$ cat config.mk
export PLATFORM = asap7
export DESIGN_NAME = mod_updown_counter
export DESIGN_NICKNAME = d
export VERILOG_FILES = /design/src/rtl/mod_updown_counter_pkg.sv /design/src/rtl/mod_updown_counter_div.sv /design/src/rtl/mod_updown_counter.sv
export SDC_FILE = /design/constraint.sdc
export NUM_CORES = 1
export LEC_CHECK = 0
export ABC_AREA = 1
export BUFFER_PORTS_ARGS = -buffer_cell BUFx2_ASAP7_75t_R
export CAP_MARGIN = 40
export CORE_UTILIZATION = 47
export CORNER = WC
export DETAILED_ROUTE_END_ITERATION = 8
export GPL_TIMING_DRIVEN = 0
export PLACE_DENSITY = 0.83
export SLEW_MARGIN = 25
export SYNTH_ARGS = -nofsm -noshare
export SYNTH_HDL_FRONTEND = slang
export SYNTH_SLANG_ARGS = --single-unit
$ cat constraint.sdc
# times in ps, capacitances in fF
create_clock -name clk -period 1020 [get_ports clk]
set_input_delay 153 -clock clk [delete_from_list [all_inputs] [get_ports clk]]
set_output_delay 153 -clock clk [all_outputs]
set_load 0.5 [all_outputs]
$ cat src/rtl/mod_updown_counter_pkg.sv
// Shared constants and helpers for the up/down modulus counter family.
package mod_updown_counter_pkg;

  localparam int MODE_WRAP = 0;
  localparam int MODE_SAT  = 1;

  // Prescaler width; a DIV of 1 still gets a 1-bit width so declarations stay legal.
  function automatic int pw_of(input int div);
    return (div > 1) ? $clog2(div) : 1;
  endfunction

endpackage

$ cat src/rtl/mod_updown_counter_div.sv
// Enable prescaler: step fires once per DIV enabled cycles; clr restarts the count.
module clk_en_divider
  import mod_updown_counter_pkg::*;
#(
  parameter int DIV = 1
) (
  input  logic clk,
  input  logic rst,
  input  logic en,
  input  logic clr,
  output logic step
);

  localparam int PW = pw_of(DIV);

  if (DIV == 1) begin : g_nodiv
    // No prescaler register: every enabled cycle is a step.
    logic unused_div;
    assign unused_div = ^{clk, rst, clr};
    assign step       = en;
  end else begin : g_div
    localparam logic [PW-1:0] TERM = PW'(DIV - 1);
    logic [PW-1:0] pre;

    always_ff @(posedge clk or posedge rst) begin
      if (rst)      pre <= '0;
      else if (clr) pre <= '0;
      else if (en)  pre <= (pre == TERM) ? '0 : pre + 1'b1;
    end

    assign step = en && (pre == TERM);
  end

endmodule

$ cat src/rtl/mod_updown_counter.sv
// Runtime-modulus up/down counter with load, prescaler and wrap/saturate end handling.
module mod_updown_counter
  import mod_updown_counter_pkg::*;
#(
  parameter int                N    = 10,
  parameter longint unsigned   MOD  = 64'd1 << N,
  parameter int                DIV  = 1,
  parameter int                MODE = MODE_WRAP
) (
  input  logic         clk,
  input  logic         rst,
  input  logic         en,
  input  logic         up,
  input  logic         load,
  input  logic [N-1:0] d,
  output logic [N-1:0] q,
  output logic         max_tick,
  output logic         min_tick,
  output logic         wrap,
  output logic         step
);

  if (N < 1 || N > 32 || MOD > (64'd1 << N) || MOD < 2 || DIV < 1) begin : g_bad_params
    $error("mod_updown_counter: illegal N/MOD/DIV combination");
  end

  // End value held at N bits; for MOD == 2**N this is all-ones and wrap is the natural rollover.
  localparam logic [N-1:0] TOP = N'(MOD - 1);

  logic [N-1:0] q_nxt;
  logic         wrap_nxt;

  clk_en_divider #(.DIV(DIV)) u_div (
    .clk  (clk),
    .rst  (rst),
    .en   (en),
    .clr  (load),
    .step (step)
  );

  always_comb begin
    q_nxt    = q;
    wrap_nxt = 1'b0;
    if (load) begin
      q_nxt = (d > TOP) ? TOP : d;
    end else if (step) begin
      if (up) begin
        if (q == TOP) begin
          wrap_nxt = 1'b1;
          if (MODE == MODE_WRAP) q_nxt = '0;
        end else begin
          q_nxt = q + 1'b1;
        end
      end else begin
        if (q == '0) begin
          wrap_nxt = 1'b1;
          if (MODE == MODE_WRAP) q_nxt = TOP;
        end else begin
          q_nxt = q - 1'b1;
        end
      end
    end
  end

  always_ff @(posedge clk or posedge rst) begin
    if (rst) begin
      q    <= '0;
      wrap <= 1'b0;
    end else begin
      q    <= q_nxt;
      wrap <= wrap_nxt;
    end
  end

  assign max_tick = (q == TOP);
  assign min_tick = (q == '0);

endmodule

==> reports/metrics.yaml, run 1 <==
run_status:
  status: "finished, final reports clean"
yosys:
  synth_top_area_share_pct: 27.2
  ys_warn_count: 1
  synth.distinct_cells: 24
  async_flop_share_pct: 100
  ys_seq_elements: 11
  synthFlopType: "DFFASRHQNx1"
  synth_top_area_cell: "DFFASRHQNx1"
  syn-instance-count: 122
  synth-seq-area-share_pct: 27.2
  avgSynthCellArea_um2: 0.126
  synth_area_leaders: "DFFASRHQNx1 (27%), OAI21x1 (9.9%), NAND2x1 (8.6%)"
  netlist_area_um2: 15.3
  synthMostInstantiatedCell: "INVx1"
  ys_top_cells_by_count: "INVx1 (16), NAND2x1 (15), OAI21x1 (13), DFFASRHQNx1 (11), NOR2x1 (8)"
power_and_ir_drop:
  p_leak_nw: 176
  pwr-share-seq_pct: 34.1
  p_int_uw: 18.3
  vdd.ir_drop.worst_v: 0.000944
  p_clk_share_pct: 21.0
  p_per_area_nw_per_um2: 1610
  total_power_uw: 31.1
  p_sw_uw: 12.6
  switching_share_pct: 40.6
  pwr-share-comb_pct: 44.9
setup_path:
  path_depth: 6
  worstPathRequired_ps: 867
  path_cells: "NAND2x2 -> NOR2x2 -> AND2x2 -> NAND3x1 -> INVx1 -> BUFx2"
  end_kind: "primary output"
  critical_path_arrival_ps: 402
  ff2ff_path_depth: 7
  critical_path_class: "reg -> out"
  cp-start-kind: "flip-flop"
  cp_slowest_cell: "DFFASRHQNx1"
  critPathMaxStageDelay_ps: 128
  cp_max_fo: 6
  cp_top_family: "simple AND/OR/NAND/NOR gates"
  worst-path-buf-inv: 2
clocking:
  cts_setup_buffers: 0
  cts-root-buf: "BUFx2"
  ctsResizeCount: 0
  clock_sinks: 11
  ctsHoldBuffers: 0
  clk_pin_slew_ps: 34
  cts_max_level: 1
  cts_tree: "done"
  clk_latency_ps: 60
  clock_path_buffers: 2
  cts_buffers: 3
route:
  wl_um: 297
  ant_nets: 0
  wl_m2_um: 104
  highest_layer: "M5"
  drc: 0
  num_vias: 1202
  route.m4.wl_um: 30
  dr.pass1.iters: 2
  drt-initial-drc-count: 9
  viasPerCell: 5.89
  wl_per_cell_um: 1.46
  m3_length_um: 149
timing:
  worst_slew_pin_slew_ps: 152
  max_slew_margin_pct: 52.4
  rsz0062_at_grt: "false"
  timing_hold_violations_final: 0
  finalMaxSlewViolations: 0
  totalNegativeSetupSlack_ps: 0
  fin_skew_ps: 4.87
  timing.final.crit_share_pct: 54.4
  layout_min_cycle_time_ps: 555
  setup_viol: 0
  finalWorstSetupSlack_ps: 465
  max_freq_mhz: 1800
  hold_slack_ps: 116
placement:
  port_buffers: 28
  preCtsSetupSlack_ps: 535
  place_congestion: 0.481
  post-dp-hpwl_um: 247
  place_area_um2: 19.0
  dp_cells: 200
layout:
  syn_to_final_growth_pct: 25.7
  fillers: 189
  final_util_pct: 63.0
  drive_gt1_share_pct: 37.8
  diodes: 0
  layout.nets: 180
  stdcell_count: 204
  design_area_um2: 19.3
floorplanning:
  rows: 20
  die_h_um: 7.71
  ios: 29
  die_area_um2: 59.5
  die_w_um: 7.71
  core_um2: 30.6
  start_util_pct: 50.1
grt:
  grt_pass1_vias: 1209
  track_usage_pct: 6.71
  grt_start_max_net_pins: 12
  grt_overflow: 0
  grt_pass1_wl_um: 509
hold_path:
  hold_path_depth: 3
  hp-class: "in -> reg"
run:
  max-cap-violations: 0
## kinds of logic (layout without fill, tap and decap cells)
family | Yosys count | after routing | synth area share [%]
AOI/OAI and AO/OA | 38 | 38 | 29.6
xor gates and xnor gates | 4 | 4 | 4.18
buffers and inverters | 26 | 58 | 9.89
DFF | 11 | 11 | 27.2
other | 1 | 11 | 0.285
and+or+nand+nor | 42 | 42 | 28.9
## worst reg2reg max path, stage by stage, from the launching register on
cell and delay [ps]:
DFFASRHQNx1 128, NAND2x2 50, NOR2x2 41, NAND2x1 48, OAI21x1 25, AOI21x1 21, OAI21x1 19, NAND2x1 24
## cell type report
| cell class | count | area (µm²) | area share [%] |
|---|---|---|---|
| repair buffers | 28 | 2.04 | 10.6 |
| well taps | 40 | 1.17 | 6.05 |
| flip-flops and latches | 11 | 4.17 | 21.6 |
| tie cells | 11 | 0.481 | 2.50 |
| inverters | 20 | 0.933 | 4.84 |
| clock buffers | 4 | 0.292 | 1.51 |
| plain buffers | 6 | 0.583 | 3.03 |
| multi-input cells | 84 | 9.61 | 49.8 |
## power by group through the flow
| stage | sequential [mW] | clock (mW) | combinational [mW] |
|---|---|---|---|
| after floorplan | 0.0107 | 0 | 0.0109 |
| after global placement | 0.0108 | 0 | 0.0138 |
| after detailed placement | 0.0108 | 0 | 0.0140 |
| after CTS | 0.0106 | 0.00657 | 0.0141 |
| after global routing | 0.0107 | 0.00710 | 0.0148 |
| final | 0.0106 | 0.00653 | 0.0140 |
## final timing paths
kind / start / to / slack (ps)
worst min register to register: q[8] / q[8] / 137
worst min-delay path: d[4] / q[4] / 116
min in group asynchronous: rst / q[8] / 124
max in group asynchronous: rst / q[6] / 859
worst max-delay path: q[0] / min_tick / 465
worst max register to register: q[0] / q[9] / 636
## per-layer routing
metal  vias to the layer above  global-route usage, %
M7                           -                      0
M6                           0                      0
M5                           0                   2.50
M4                          15                   2.24
M3                          65                   13.6
M2                         655                   14.5
M1                         467                      -
## state kept, by name, summed over array words and instances (netlist names)
signal and cells:
wrap 1, q 10
## cell usage in the layout (no fill, tap or decap), drive strengths merged
master | synthesis | layout
BUF | 6 | 38
INV | 20 | 20
NAND2 | 18 | 18
OAI21 | 13 | 13
NOR2 | 13 | 13
DFFASRHQN | 11 | 11
TIEHI | 1 | 11
AOI22 | 6 | 6
AO21 | 6 | 6
AOI21 | 5 | 5
AND2 | 5 | 5
NAND3 | 4 | 4
XOR2 | 4 | 4
AO22 | 3 | 3
OA21 | 2 | 2
OAI22 | 1 | 1
OA211 | 1 | 1
OR3 | 1 | 1
AND3 | 1 | 1
AOI211 | 1 | 1
(Power assumes the default switching activity.)
==> inputs of run 2 (changes only) <==
--- a/config.mk
+++ b/config.mk
@@ -12,7 +12,7 @@
 export CORNER = WC
 export DETAILED_ROUTE_END_ITERATION = 8
 export GPL_TIMING_DRIVEN = 0
-export PLACE_DENSITY = 0.83
+export PLACE_DENSITY = 0.86
 export SLEW_MARGIN = 25
 export SYNTH_ARGS = -nofsm -noshare
 export SYNTH_HDL_FRONTEND = slang
==> constraint.sdc (replaced) <==
# times in ps, capacitances in fF
create_clock -name clk -period 450 [get_ports clk]
set_input_delay 67.5 -clock clk [delete_from_list [all_inputs] [get_ports clk]]
set_output_delay 67.5 -clock clk [all_outputs]
set_load 0.5 [all_outputs]
==> run 2 against run 1 <==
Against the previous run: combinational power increased by 140%; sequential power increased by 130%; register-to-register slack got worse by 590 ps; first-iteration DRC count decreased by 33%; cell count increased by 5.4%; critical path depth unchanged; setup slack got worse by 450 ps; clock skew decreased by 1.3 ps; clock-buffer cell count unchanged; wire length increased by 6.4%; largest cell class unchanged; largest power group unchanged; highest routed layer unchanged.
==> reports/metrics.yaml, run 2 (synthesis gave the netlist of run 1 again) <==
timing:
  finalMaxSlewViolations: 0
  max_slew_margin_pct: 51.8
  worst_slew_pin_slew_ps: 154
  setup_viol: 0
  max_freq_mhz: 2270
  rsz0062_at_grt: "true"
  timing_hold_violations_final: 0
  timing.final.crit_share_pct: 97.7
  totalNegativeSetupSlack_ps: 0
  layout_min_cycle_time_ps: 440
  finalWorstSetupSlack_ps: 10.4
  fin_skew_ps: 3.61
  hold_slack_ps: 32.2
route:
  route.m4.wl_um: 27
  ant_nets: 0
  dr.pass1.iters: 2
  wl_per_cell_um: 1.47
  viasPerCell: 5.67
  m3_length_um: 162
  drt-initial-drc-count: 6
  num_vias: 1218
  wl_m2_um: 117
  wl_um: 316
  drc: 0
floorplanning:
  core_um2: 30.6
  start_util_pct: 50.1
  die_w_um: 7.71
  die_area_um2: 59.5
  die_h_um: 7.71
  rows: 20
  ios: 29
layout:
  largest_reg_flops: 10
  layout.nets: 191
  drive_gt1_share_pct: 42.9
  syn_to_final_growth_pct: 31.9
  design_area_um2: 20.2
  stdcell_count: 215
  final_common_cell: "BUFx2"
  final_cell_mix: "BUFx2 (46), INVx1 (15), NAND2x1 (15)"
  final_util_pct: 66.1
  regMostFlops: "q"
  diodes: 0
  biggestRegsByFlops: "q: 10 flops, wrap: 1 flops"
  fillers: 171
clocking:
  cts-root-buf: "BUFx2"
  cts_buffers: 3
  clk_pin_slew_ps: 34
  clk_latency_ps: 59
  clock_path_buffers: 2
  cts_max_level: 1
  clock_sinks: 11
  cts_tree: "done"
setup_path:
  critPathMaxStageDelay_ps: 124
  cp_slowest_cell: "DFFASRHQNx1"
  end_kind: "primary output"
  critical_path_class: "reg -> out"
  cp_max_fo: 4
  worstPathRequired_ps: 383
  critical_path_arrival_ps: 372
  path_cells: "NAND2x1 -> NOR2x1 -> AND2x2 -> NAND3x2 -> INVx2 -> BUFx3"
  cp_top_family: "simple AND/OR/NAND/NOR gates"
  cp-start-kind: "flip-flop"
  worst-path-buf-inv: 2
placement:
  place_congestion: 0.484
  dp_cells: 200
  preCtsSetupSlack_ps: 48.3
  place_area_um2: 19.0
  port_buffers: 28
  post-dp-hpwl_um: 253
hold_path:
  hp-class: "in -> reg"
power_and_ir_drop:
  p_leak_nw: 195
  vdd.ir_drop.worst_v: 0.00216
  p_per_area_nw_per_um2: 3590
  total_power_uw: 72.7
run:
  max-cap-violations: 0
run_status:
  status: "finished, final reports clean"
grt:
  grt_overflow: 0
  grt_start_max_net_pins: 12
  grt_pass1_wl_um: 506
  track_usage_pct: 6.59
  grt_pass1_vias: 1151
## run 2: cell count changes in the layout (fill, tap and decap cells not counted)
cell / delta
INVx1: -1
INVx2: +1
NAND3x2: +1
NAND3x1: -1
BUFx2: +10
BUFx3: +1
## run 2: worst paths after layout
| check | start | end | slack [ps] | cells past startpoint |
|---|---|---|---|---|
| max | q[5] | min_tick | 10 | 6 |
| min | d[7] | q[7] | 32 | 3 |
| max reg2reg | q[1] | q[9] | 47 | 8 |
| min reg2reg | q[8] | q[8] | 140 | 3 |
| max in group asynchronous | rst | wrap | 375 | 2 |
| min in group asynchronous | rst | q[0] | 40 | 2 |
## run 2: layout make-up
class / count / area [µm²] / area share (%)
clock buffer: 4 / 0.292 / 1.44
buffer: 6 / 0.583 / 2.88
sequential: 11 / 4.17 / 20.6
timing repair buffer: 39 / 2.86 / 14.1
multi-input combinational: 84 / 9.74 / 48.1
tap: 40 / 1.17 / 5.76
tie: 11 / 0.481 / 2.38
inverter: 20 / 0.948 / 4.68
## run 2: tightest hold or removal path, stage by stage
cell and delay [ps]:
BUFx2 24, AOI22x1 14, NAND2x1 13
## run 2: per-layer routing
layer  up-vias  part of all wire, %  global-route usage, %
M1         489                    -                      -
M2         652                   37                   13.8
M3          64                   51                   14.0
M4          13                  8.5                   2.73
M5           0                  3.2                   1.57
M6           0                    0                      0
M7           -                    0                      0
## run 2: power by group
part	total, mW	internal [mW]	switching (mW)	leakage (nW)
Combinational	0.0337	0.0152	0.0183	166
Clock	0.0150	0.00700	0.00800	3.77
Sequential	0.0240	0.0206	0.00338	25.5
Total	0.0727	0.0428	0.0297	195
## run 2: what timing repair did
item                                    4_1_cts  5_1_grt
gates resized for setup                       0        3
hold buffers                                  0        0
pin swaps                                     3        4
cloned                                        0        0
hold endpoints to repair                      0        0
setup buffers                                 4        7
endpoints found under the setup margin        2        2
